==> config.mk <==
export PLATFORM = ihp-sg13g2
export DESIGN_NAME = fifo_wptr_ctrl
export DESIGN_NICKNAME = d
export VERILOG_FILES = /design/src/rtl/fifo_pkg.sv /design/src/rtl/bin2gray.sv /design/src/rtl/gray2bin.sv /design/src/rtl/fifo_wptr_ctrl.sv
export SDC_FILE = /design/constraint.sdc
export NUM_CORES = 1
export LEC_CHECK = 0
export BUFFER_PORTS_ARGS = -buffer_cell sg13g2_buf_2
export CAP_MARGIN = 20
export CORE_UTILIZATION = 35
export CTS_BUF_LIST = sg13g2_buf_8 sg13g2_buf_16
export CTS_CLUSTER_DIAMETER = 50
export DETAILED_ROUTE_END_ITERATION = 10
export PLACE_DENSITY_LB_ADDON = 0.1
export SLEW_MARGIN = 20
export SYNTH_ARGS = -nofsm -noshare
export SYNTH_HDL_FRONTEND = slang
export SYNTH_SLANG_ARGS = --single-unit
==> constraint.sdc <==
create_clock -name wclk -period 1.4 [get_ports wclk]
set_input_delay 0.21 -clock wclk [delete_from_list [all_inputs] [get_ports wclk]]
set_output_delay 0.21 -clock wclk [all_outputs]
set_load 0.02 [all_outputs]
==> src/rtl/fifo_pkg.sv <==
// fifo_pkg: shared pointer width helper, pointer type and Gray helpers for the async FIFO.
package fifo_pkg;
  localparam logic [1:0] FULL_MSB_INV = 2'b11;
  function automatic int ptr_w(input int addr_w);
    return addr_w + 1;
  endfunction
  localparam int ADDR_W_DEF = 4;
  localparam int PTR_W_DEF = ptr_w(ADDR_W_DEF);
  typedef logic [PTR_W_DEF-1:0] ptr_t;
  function automatic ptr_t bin2gray(input ptr_t bin);
    return bin ^ (bin >> 1);
  endfunction
endpackage

==> src/rtl/bin2gray.sv <==
// bin2gray: combinational binary-to-Gray encoder.
module bin2gray #(
  parameter int W = 5
) (
  input  logic [W-1:0] bin,
  output logic [W-1:0] gray
);
  assign gray = bin ^ (bin >> 1);
endmodule

==> src/rtl/gray2bin.sv <==
// gray2bin: combinational Gray-to-binary decoder.
module gray2bin #(
  parameter int W = 5
) (
  input  logic [W-1:0] gray,
  output logic [W-1:0] bin
);
  for (genvar i = 0; i < W; i++) begin : g_bit
    assign bin[i] = ^gray[W-1:i];
  end
endmodule

==> src/rtl/fifo_wptr_ctrl.sv <==
// fifo_wptr_ctrl: async FIFO write-side pointers and registered full/almost-full/level/overflow status.
// FIFO_OVF_STICKY_EN: adds ovf_clr and makes overflow sticky until cleared.
module fifo_wptr_ctrl
  import fifo_pkg::*;
#(
  parameter int ADDR_W = 4,
  parameter int AF_MARGIN = 2,
  localparam int PTR_W = ptr_w(ADDR_W)
) (
  input  logic              wclk,
  input  logic              wrst,
  input  logic              wr_en,
  input  logic [PTR_W-1:0]  rptr_gray_sync,
`ifdef FIFO_OVF_STICKY_EN
  input  logic              ovf_clr,
`endif
  output logic              wr_accept,
  output logic [ADDR_W-1:0] waddr,
  output logic [PTR_W-1:0]  wptr_gray,
  output logic              full,
  output logic              almost_full,
  output logic [PTR_W-1:0]  wr_level,
  output logic              overflow
);
  localparam logic [PTR_W-1:0] AF_TH = PTR_W'(2**ADDR_W - AF_MARGIN);
  logic [PTR_W-1:0] wbin, wbin_next, wgray_next, rbin_sync, level_next;
  logic full_next;
  assign wr_accept = wr_en && !full;
  assign wbin_next = wbin + PTR_W'(wr_accept);
  assign waddr = wbin[ADDR_W-1:0];
  assign level_next = wbin_next - rbin_sync;
  // Full when write Gray equals read Gray with its two MSBs inverted (one lap ahead).
  assign full_next = wgray_next == {rptr_gray_sync[PTR_W-1:PTR_W-2] ^ FULL_MSB_INV, rptr_gray_sync[PTR_W-3:0]};
  bin2gray #(.W(PTR_W)) u_b2g (.bin(wbin_next), .gray(wgray_next));
  gray2bin #(.W(PTR_W)) u_g2b (.gray(rptr_gray_sync), .bin(rbin_sync));
  always_ff @(posedge wclk or posedge wrst) begin
    if (wrst) begin
      wbin <= '0;
      wptr_gray <= '0;
      full <= 1'b0;
      almost_full <= 1'b0;
      wr_level <= '0;
      overflow <= 1'b0;
    end else begin
      wbin <= wbin_next;
      wptr_gray <= wgray_next;
      full <= full_next;
      almost_full <= level_next >= AF_TH;
      wr_level <= level_next;
`ifdef FIFO_OVF_STICKY_EN
      overflow <= (wr_en && full) || (overflow && !ovf_clr);
`else
      overflow <= wr_en && full;
`endif
    end
  end
endmodule

# After elaboration in Yosys (flattened, before gate mapping)
# Index checks and enable logic that the tools add are counted.
[totals]
output_inout_bits = 18
ramBits = 0
register_bits = 18
romBits = 0
inputBits = 8
latch_bits = 0
memories = 0
word_cells = 19
[op_classes]
multipliers = 0
n_bitwise = 2
n_shift = 0
eq_ne = 1
n_lt_le_gt_ge = 1
n_div = 0
n_mux = 0
n_addsub = 2
n_reduce_logical = 7
[ops]
columns = ["operator", "n"]
rows = [
  ["$add 5x1->5", 1],
  ["$eq 5x5->1", 1],
  ["$ge 5x4->1 const B", 1],
  ["$reduce_xor 5->1", 1],
  ["$sub 5x5->5", 1],
  ["$xor 5x4->5", 1],
  ["$reduce_xor 4->1", 1],
  ["$reduce_xor 3->1", 1],
  ["$logic_and 1x1->1", 2],
  ["$not 2->2", 1],
  ["$reduce_xor 2->1", 1],
  ["$logic_not 1->1", 1],
]

# Depth between registers and ports, before layout
# Gate-level depths: netlist (run 1).
[logic_depth]
word_depth = 5
depth_mapped = 10
ltp_nobuf = 9

# Modules after synthesis
# A second synthesis (run 1) with hierarchy kept.
[hier_totals]
cells_unflattened = 102
hier_area_um2 = 1789.0
[modules_own_cells]
columns = ["module", "seq_area_each_um2", "n_inst", "cells_each", "area_per_inst_um2"]
rows = [
  ["fifo_wptr_ctrl", 881.8, 1, 90, 1638.4],
  ["gray2bin", 0.0, 1, 7, 85.3],
  ["bin2gray", 0.0, 1, 5, 65.3],
]

# Worst setup path before layout (run 1)
# Ideal clock, no wire load.
[synth_path]
kind = "register to register"
startpoint = "reg wbin[0]"
endpoint = "reg wr_level[4]"
t_arrival_ps = 1382
slack_ps = -111
period_less_slack_ps = 1511
stages_incl_launch_ff = 10
path_cell_list = "dfrbpq_1 -> nand3b_1 -> buf_1 -> nor2_1 -> xnor2_1 -> a221oi_1 -> buf_2 -> or3_1 -> nand4_1 -> xnor2_1"
[synth_between]
elab_chain_cells = 2
[synth_rtl]
columns = ["item", "line_no", "text"]
rows = [
  ["from (decl)", "fifo_wptr_ctrl.sv:26", "logic [PTR_W-1:0] wbin, wbin_next, wgray_next, rbin_sync, level_next;"],
  ["from (signal assigned)", "fifo_wptr_ctrl.sv:45", "wbin <= wbin_next;"],
  ["$add 5x1->5", "fifo_wptr_ctrl.sv:29", "assign wbin_next = wbin + PTR_W'(wr_accept);"],
  ["$sub 5x5->5", "fifo_wptr_ctrl.sv:31", "assign level_next = wbin_next - rbin_sync;"],
  ["via level_next[4]", "fifo_wptr_ctrl.sv:26", ""],
  ["to (signal assigned)", "fifo_wptr_ctrl.sv:49", "wr_level <= level_next;"],
  ["to (decl)", "fifo_wptr_ctrl.sv:22", "output logic [PTR_W-1:0] wr_level,"],
]
# The timed path passes the listed nets, and every way through them passes these cells.

# Worst setup path in the final report (run 1)
[layout_path]
startpoint = "reg full"
endpoint = "reg almost_full"
[layout_between]
elab_chain_cells = 5
[layout_rtl]
columns = ["item", "line_no", "text"]
rows = [
  ["from (decl)", "fifo_wptr_ctrl.sv:20", "output logic full,"],
  ["from (signal assigned)", "fifo_wptr_ctrl.sv:47", "full <= full_next;"],
  ["$logic_not 1->1", "fifo_wptr_ctrl.sv:28", "assign wr_accept = wr_en && !full;"],
  ["$logic_and 1x1->1", "fifo_wptr_ctrl.sv:28", ""],
  ["$add 5x1->5", "fifo_wptr_ctrl.sv:29", ""],
  ["$sub 5x5->5", "fifo_wptr_ctrl.sv:31", ""],
  ["$ge 5x4->1", "fifo_wptr_ctrl.sv:48", "almost_full <= level_next >= AF_TH;"],
  ["to (signal assigned)", "fifo_wptr_ctrl.sv:41", "almost_full <= 1'b0;"],
  ["to (signal assigned)", "fifo_wptr_ctrl.sv:48", ""],
  ["to (decl)", "fifo_wptr_ctrl.sv:21", "output logic almost_full,"],
]
# Every way passes these cells.

==> summary.txt, run 1 <==
Setup path
  • Flop2flop setup slack: 0.008 ns
  • Worst r2r dst: almost_full
  • Setup crit end: almost_full
  • Required @ worst endpoint: 1.40 ns
  • CP max FO: 7
  • Endpoint type of the worst setup path: flop
  • CP Launch Type: flop
  • Cell Chain, Critical Path: nand2b_2 > inv_4 > mux2_1 > a22oi_1 > a221oi_1 > buf_2 > buf_2 > nand3_1 > o21ai_1 > nor4_2
  • CP Class: flop to flop
  • CP Launch Point: full
  • CP max stage cell: dfrbpq_2
  • CP most frequent cell: buf_2
  • Cell count of the worst reg-to-reg path: 10
  • Max stage delay on crit path: 0.19 ns
  • Crit path arrival time: 1.39 ns
  • Reg-to-Reg Start: full

Pwr
  • Max VDD drop: 5160 µV
  • Pwr/cell area: 1020 nW/µm²
  • Leak pwr: 219 nW

Drt
  • Detailed Routing Iterations Pass 1: 4
  • Remaining DRCs: 0
  • DR vias: 1503
  • Wire per inst: 21.3 µm
  • Starting DRT DRC Count: 97
  • Routed Antenna Nets: 0
  • Routed WL: 5.39 mm
  • Vias/cell: 5.94

Placed design
  • Placed insts: 239
  • HPWL Detailed: 4.37 mm
  • Number of port buffers: 25
  • GPL Wtd Cong: 0.456

Clocking
  • Clock slew seen by the registers of the worst setup and hold paths: 0.02 ns
  • Post-cts hold buffer count: 0
  • CTS max path bufs: 2
  • H-tree level count: 2
  • CTS root buf: buf_8
  • Clock Latency Late Sink: 0.14 ns
  • TritonCTS Buffers: 5
  • Clk sinks: 17
  • CTS tree: done

Synth
  • Syn Inst Count: 167
  • Synth area leader: dfrbpq_1
  • #FFs+latches synth: 17
  • Sequential area share after synthesis: 34.9%
  • Syn_area_per_cell: 14.3 µm²
  • Synth top area share: 34.9%
  • Syn. warnings: 1
  • Leading post-synthesis cells by cell area: dfrbpq_1, xnor2_1, o21ai_1
  • Net Count, Synth: 175
  • Synth unique cells: 28
  • Synthesized cell area: 2390 µm²

Run
  • Max Cap Violations: 0

Timing
  • Slew Limit Fails: 0
  • Slew margin rel.: 91.4%
  • Max-fanout violation count: 0
  • Unrepaired setup endpoints after global routing: true
  • Worst-margin pin slew: 0.216 ns
  • Fmax: 719 MHz
  • Final Hold Viols: 0
  • Clock Skews: 0.000868 ns
  • Endpoints failing setup: 0
  • Tmin final: 1.39 ns
  • Share of the clock period used by the worst path: 99.4%

Floorplanning
  • Die Y: 118 µm
  • Die X-Extent: 118 µm
  • Tap Cells: 0
  • Core Region: 6520 µm²
  • Site Rows: 21
  • Die area: 13800 µm²
  • Effective utilization at floorplan: 36.7%
  • # IOs: 26

Finish
  • Ant diodes: 0
  • Fin util: 49.2%
  • Synth-to-Final Area Change: 34.2%
  • Nets: 260
  • Layout Cells excl Fill: 253
  • Share of cells above drive strength 1: 23.7%

GRT
  • Overall Global Routing Usage: 5.57%
  • Pin count of the biggest net entering global routing: 9
  • Vias in the first global route: 1486
  • Antenna violations before repair: 0
  • First-pass GRT wire length: 8.76 mm
  • Grt total ovfl: 0

Status
  • Status: completed

Min path
  • Worst hold path type: primary input to flop
## sequential cells by signal, indices dropped and copies added (netlist names)
name,cells
almost_full,1
full,1
overflow,1
wbin,5
wptr_gray,4
wr_level,5
## final cells by class
class	instances	area [µm²]
fill	422	3310
multi-input combinational	129	1430
sequential	17	838
timing repair buffer	88	729
clock buffer	5	118
inverter	11	70.8
clock inverter	3	16.3
## kinds of logic (layout without fill, tap and decap cells)
logic type	Yosys count	in the layout	synth area share [%]
flops	17	17	34.9
compound gates	36	36	15.3
buf+inv	21	107	7.52
mux	3	3	2.28
simple gates	69	69	27.3
xor+xnor	21	21	12.8
## worst max-delay path: cells and delay by family, from the launching register on
family | cells | cell delay (ns)
compound gates | 3 | 0.28
simple gates | 3 | 0.34
mux | 1 | 0.18
buf+inv | 3 | 0.28
flops | 1 | 0.19
## cells in the mapped netlist (all sizes together)
cell type and number:
nand3b 5, nor3 12, and3 3, nand2b 4
o21ai 14, buf 10, xor2 2, and4 1
or3 1, nor4 5, nor2b 3, nand4 3
dfrbpq 17, a21oi 11, a221oi 5, xnor2 19
mux2 3, nor2 10, nand3 8, or2 3
inv 11, and2 4, nand2 7, a22oi 6
## cell usage in the layout (no fill, tap or decap), drive strengths merged, types with 4 or more instances in the layout
cell    netlist  layout
nand2b        4       4
a221oi        5       5
nor3         12      12
a22oi         6       6
dfrbpq       17      17
o21ai        14      14
a21oi        11      11
inv          11      14
nor2         10      10
nand2         7       7
buf          10      93
xnor2        19      19
nor4          5       5
nand3         8       8
nand3b        5       5
and2          4       4
## worst min path at each step
stage | startpoint | end | slack [ns] | cells past startpoint
final | wr_en | overflow | 0.25 | 2
after global routing | wr_en | overflow | 0.25 | 2
after CTS | wr_en | overflow | 0.24 | 2
after detailed placement | full | overflow | 0.28 | 1
after global placement | full | overflow | 0.28 | 1
after floorplan | wr_en | overflow | 0.30 | 1
## power breakdown
| part | internal (mW) | switching (mW) | total, mW |
|---|---|---|---|
| clock network | 0.269 | 0.131 | 0.400 |
| registers | 1.02 | 0.0993 | 1.12 |
| logic | 0.788 | 0.956 | 1.74 |
## metrics by stage
step / area (µm²) / hold slack, ns / TNS, ns / power (mW) / setup WS, ns
global route: 3210 / 0.250 / -0.218 / 3.50 / -0.0811
global placement: 2950 / 0.279 / -0.142 / 2.76 / -0.106
finish: 3210 / 0.250 / 0 / 3.26 / 0.00829
CTS: 3110 / 0.243 / 0 / 3.21 / 0.00942
detailed placement: 2950 / 0.282 / -0.210 / 2.78 / -0.116
floorplan: 2410 / 0.301 / -0.0964 / 2.18 / -0.0632
## routing by layer
metal	vias to the layer above	track usage (%)	wire (µm)
Metal4	2	0.0344	133
Metal5	-	0	3
Metal2	693	13.6	2660
Metal1	771	-	-
Metal3	37	9.16	2590
## timing repair
item | 4_1_cts | 5_1_grt
pin swaps | 3 | 17
setup endpoints to repair | 1 | 3
gates cloned | 0 | 0
gates resized for setup | 3 | 15
setup buffers | 1 | 5
endpoints found under the hold margin | 0 | 0
Note: power is estimated with default switching activity, not from simulation.
==> inputs of run 2 (changes only) <==
- ABC_AREA: default -> 1
==> run 2 against run 1 <==
  * Clock power rose by 1%
  * Critical path depth rose by 1
  * Cell area fell by 36%
  * Power fell by 19%
  * Critical endpoint unchanged
  * Via count fell by 53%
==> summary.txt, run 2 <==
Timing
  • Max-fanout violation count: 0 (unchanged)
  • Tmin final: 1.31 ns (-0.0822 ns)
  • Worst-margin pin slew: 0.221 ns (+0.00537 ns)
  • Hold WS: 0.227 ns (-0.0230 ns)
  • Clock Skews: 0.00164 ns (+0.000770 ns)
  • Final Hold Viols: 0 (unchanged)
  • Share of the clock period used by the worst path: 93.5% (-5.9 points)
  • Endpoints failing setup: 0 (unchanged)
  • Slew margin rel.: 91.2% (-0.21 points)
  • Slew Limit Fails: 0 (unchanged)
  • Fmax: 764 MHz (+6.3%)
  • Setup ws final: 0.0905 ns (+0.0822 ns)

Pwr
  • Switch share: 31.9% (-4.5 points)
  • Net Switching: 838 µW (-29%)
  • Leak pwr: 154 nW (-30%)
  • Max VDD drop: 24900 µV (+380%)
  • Combinational fraction of design power: 43.5% (-9.9 points)
  • Clk pwr share: 15.4% (+3.1 points)
  • Pwr/cell area: 1280 nW/µm² (+26%)
  • Seq pwr share: 41.1% (+6.8 points)
  • Cell Int Power: 1.79 mW (-14%)

Synth
  • Syn_area_per_cell: 16.3 µm² (+14%)
  • Synth unique cells: 20 (-29%)
  • Most frequently used cell type in the post-synthesis netlist: dfrbpq_1
  • Syn Inst Count: 99 (-41%)
  • Net Count, Synth: 107 (-39%)
  • Synthesized cell area: 1620 µm² (-32%)
  • Syn. warnings: 1 (unchanged)
  • Main synth FF type: dfrbpq_1
  • Synth area leader: dfrbpq_1
  • Top cells by count, synth: dfrbpq_1, nand2_1, inv_1
  • #FFs+latches synth: 17 (unchanged)
  • Sequential area share after synthesis: 51.5% (+17 points)
  • Leading post-synthesis cells by cell area: dfrbpq_1, xnor2_1, nand2_1
  • Synth top area share: 51.5% (+17 points)

Finish
  • Synth-to-Final Area Change: 26.8%
  • Biggest regs: wbin: 5 flops, wr_level: 5 flops, wptr_gray: 4 flops
  • Final Cell Area: 2050 µm² (-36%)
  • Nets: 147 (-43%)
  • Layout Cells excl Fill: 140 (-45%)
  • Fin util: 47.1% (-2.1 points)
  • Most frequent cells in the layout: buf_2, inv_1, nand2_1, dfrbpq_1, xnor2_1
  • Ant diodes: 0 (unchanged)
  • Share of cells above drive strength 1: 34.3% (+11 points)
  • Most common cell after layout, fill and taps aside: buf_2

Run
  • Max Cap Violations: 0 (unchanged)

Placed design
  • Pre-CTS setup slack: -0.0232 ns (+0.0933 ns)
  • HPWL Detailed: 2.28 mm (-48%)
  • Placed insts: 129 (-46%)
  • Number of port buffers: 25 (unchanged)
  • GPL Wtd Cong: 0.471 (+3.3%)
  • Placement Cell Area: 1880 µm² (-36%)

Setup path
  • CP Launch Type: flop
  • Required @ worst endpoint: 1.41 ns (about the same)
  • Endpoint type of the worst setup path: flop
  • CP max FO: 4 (-3)
  • CP Class: flop to flop
  • Crit path arrival time: 1.32 ns (-0.07 ns)

Clocking
  • Clock Latency Late Sink: 0.14 ns (about the same)
  • Clk sinks: 17 (unchanged)
  • Post-cts hold buffer count: 0 (unchanged)
  • TritonCTS Buffers: 5 (unchanged)
  • CTS max path bufs: 2 (unchanged)
  • CTS tree: done
  • CTS root buf: buf_8
  • H-tree level count: 2 (unchanged)
  • Clock slew seen by the registers of the worst setup and hold paths: 0.03 ns (about the same)

Floorplanning
  • # IOs: 26 (unchanged)
  • Die X-Extent: 103 µm (-12%)
  • Tap Cells: 0 (unchanged)
  • Die area: 10600 µm² (-23%)
  • Die Y: 103 µm (-12%)
  • Effective utilization at floorplan: 37.2% (+0.50 points)
  • Core Region: 4350 µm² (-33%)
  • Site Rows: 17 (-19%)

GRT
  • Grt total ovfl: 0 (unchanged)
  • Overall Global Routing Usage: 4.14% (-1.4 points)
  • Vias in the first global route: 759 (-49%)
  • Pin count of the biggest net entering global routing: 9 (unchanged)
  • Antenna violations before repair: 0 (unchanged)
  • First-pass GRT wire length: 4.56 mm (-48%)

Drt
  • Routed Antenna Nets: 0 (unchanged)
  • Remaining DRCs: 0 (unchanged)
  • Routed WL: 2.81 mm (-48%)
  • Vias/cell: 5.01 (-16%)
  • Detailed Routing Iterations Pass 1: 3 (-1)
  • DR vias: 702 (-53%)
  • Starting DRT DRC Count: 24 (-75%)
  • Wire per inst: 20.0 µm (-5.9%)

Min path
  • Worst hold path type: primary input to flop

Status
  • Status: completed
-- run 2: cell types whose count changed in the layout (fill, tap and decap cells not counted), sizes merged, moves of 6 or more --
cell   before  now
buf        93   38
nand2       7   21
o21ai      14    2
nor3       12    2
a21oi      11    3
xnor2      19   11
nor2       10    3
a22oi       6    0
-- run 2: power by group through the flow --
stage                     logic, mW  registers [mW]  clock network [mW]
after floorplan               0.651            1.21                   0
after global placement         1.12            1.08                   0
after detailed placement       1.12            1.08                   0
after CTS                      1.13            1.08               0.416
after global routing           1.29            1.10               0.440
final                          1.14            1.08               0.406
-- run 2: final timing paths --
check / start / to / slack [ns] / depth (start not counted)
worst max register to register: full / almost_full / 0.09 / 11
min in group asynchronous: wrst / wr_level[0] / 0.32 / 2
max in group asynchronous: wrst / wptr_gray[2] / 0.79 / 3
worst max-delay path: full / almost_full / 0.09 / 11
worst min register to register: full / overflow / 0.28 / 2
worst min-delay path: wr_en / overflow / 0.23 / 3
-- run 2: cell type report --
class	instances	area, µm²
multi-input cells	66	706
fillers	276	2300
clock inverters	3	16.3
repair buffers	33	285
inverters	16	90.7
clock buffers	5	118
flip-flops and latches	17	835
-- run 2: critical path, stage by stage, from the launching register on --
cell	delay, ns
dfrbpq_2	0.19
nor2b_2	0.09
nand3_1	0.13
nor2_2	0.10
inv_2	0.05
nand2b_2	0.04
and2_2	0.12
xor2_1	0.19
nor2b_2	0.16
nor2_2	0.04
nand2_2	0.03
nand3_1	0.07
-- run 2: timing repair --
item,in CTS,in global routing
endpoints found under the setup margin,0,1
setup buffers,0,3
gates resized for setup,0,4
endpoints found under the hold margin,0,0
-- run 2: cell families (layout without fill, tap and decap cells) --
| group | Yosys count | after routing | share of synthesized area (%) |
|---|---|---|---|
| buf+inv | 16 | 57 | 5.50 |
| xor+xnor | 16 | 16 | 14.4 |
| compound gates | 5 | 5 | 3.14 |
| simple gates | 45 | 45 | 25.5 |
| flops | 17 | 17 | 51.5 |
-- run 2: layer usage --
metal,up-vias,share of wire (%),wire [µm],track usage [%]
Metal4,0,0.46,13,0
Metal5,-,0,0,0
Metal1,399,-,-,-
Metal2,301,53,1480,10.4
Metal3,2,47,1310,6.62
-- run 2: through the flow --
| step | TNS (ns) | total power [mW] |
|---|---|---|
| CTS | 0 | 2.63 |
| detailed placement | -0.0232 | 2.21 |
| global route | -0.0555 | 2.83 |
| floorplan | 0 | 1.86 |
| global placement | -0.00315 | 2.21 |
| finish | 0 | 2.63 |
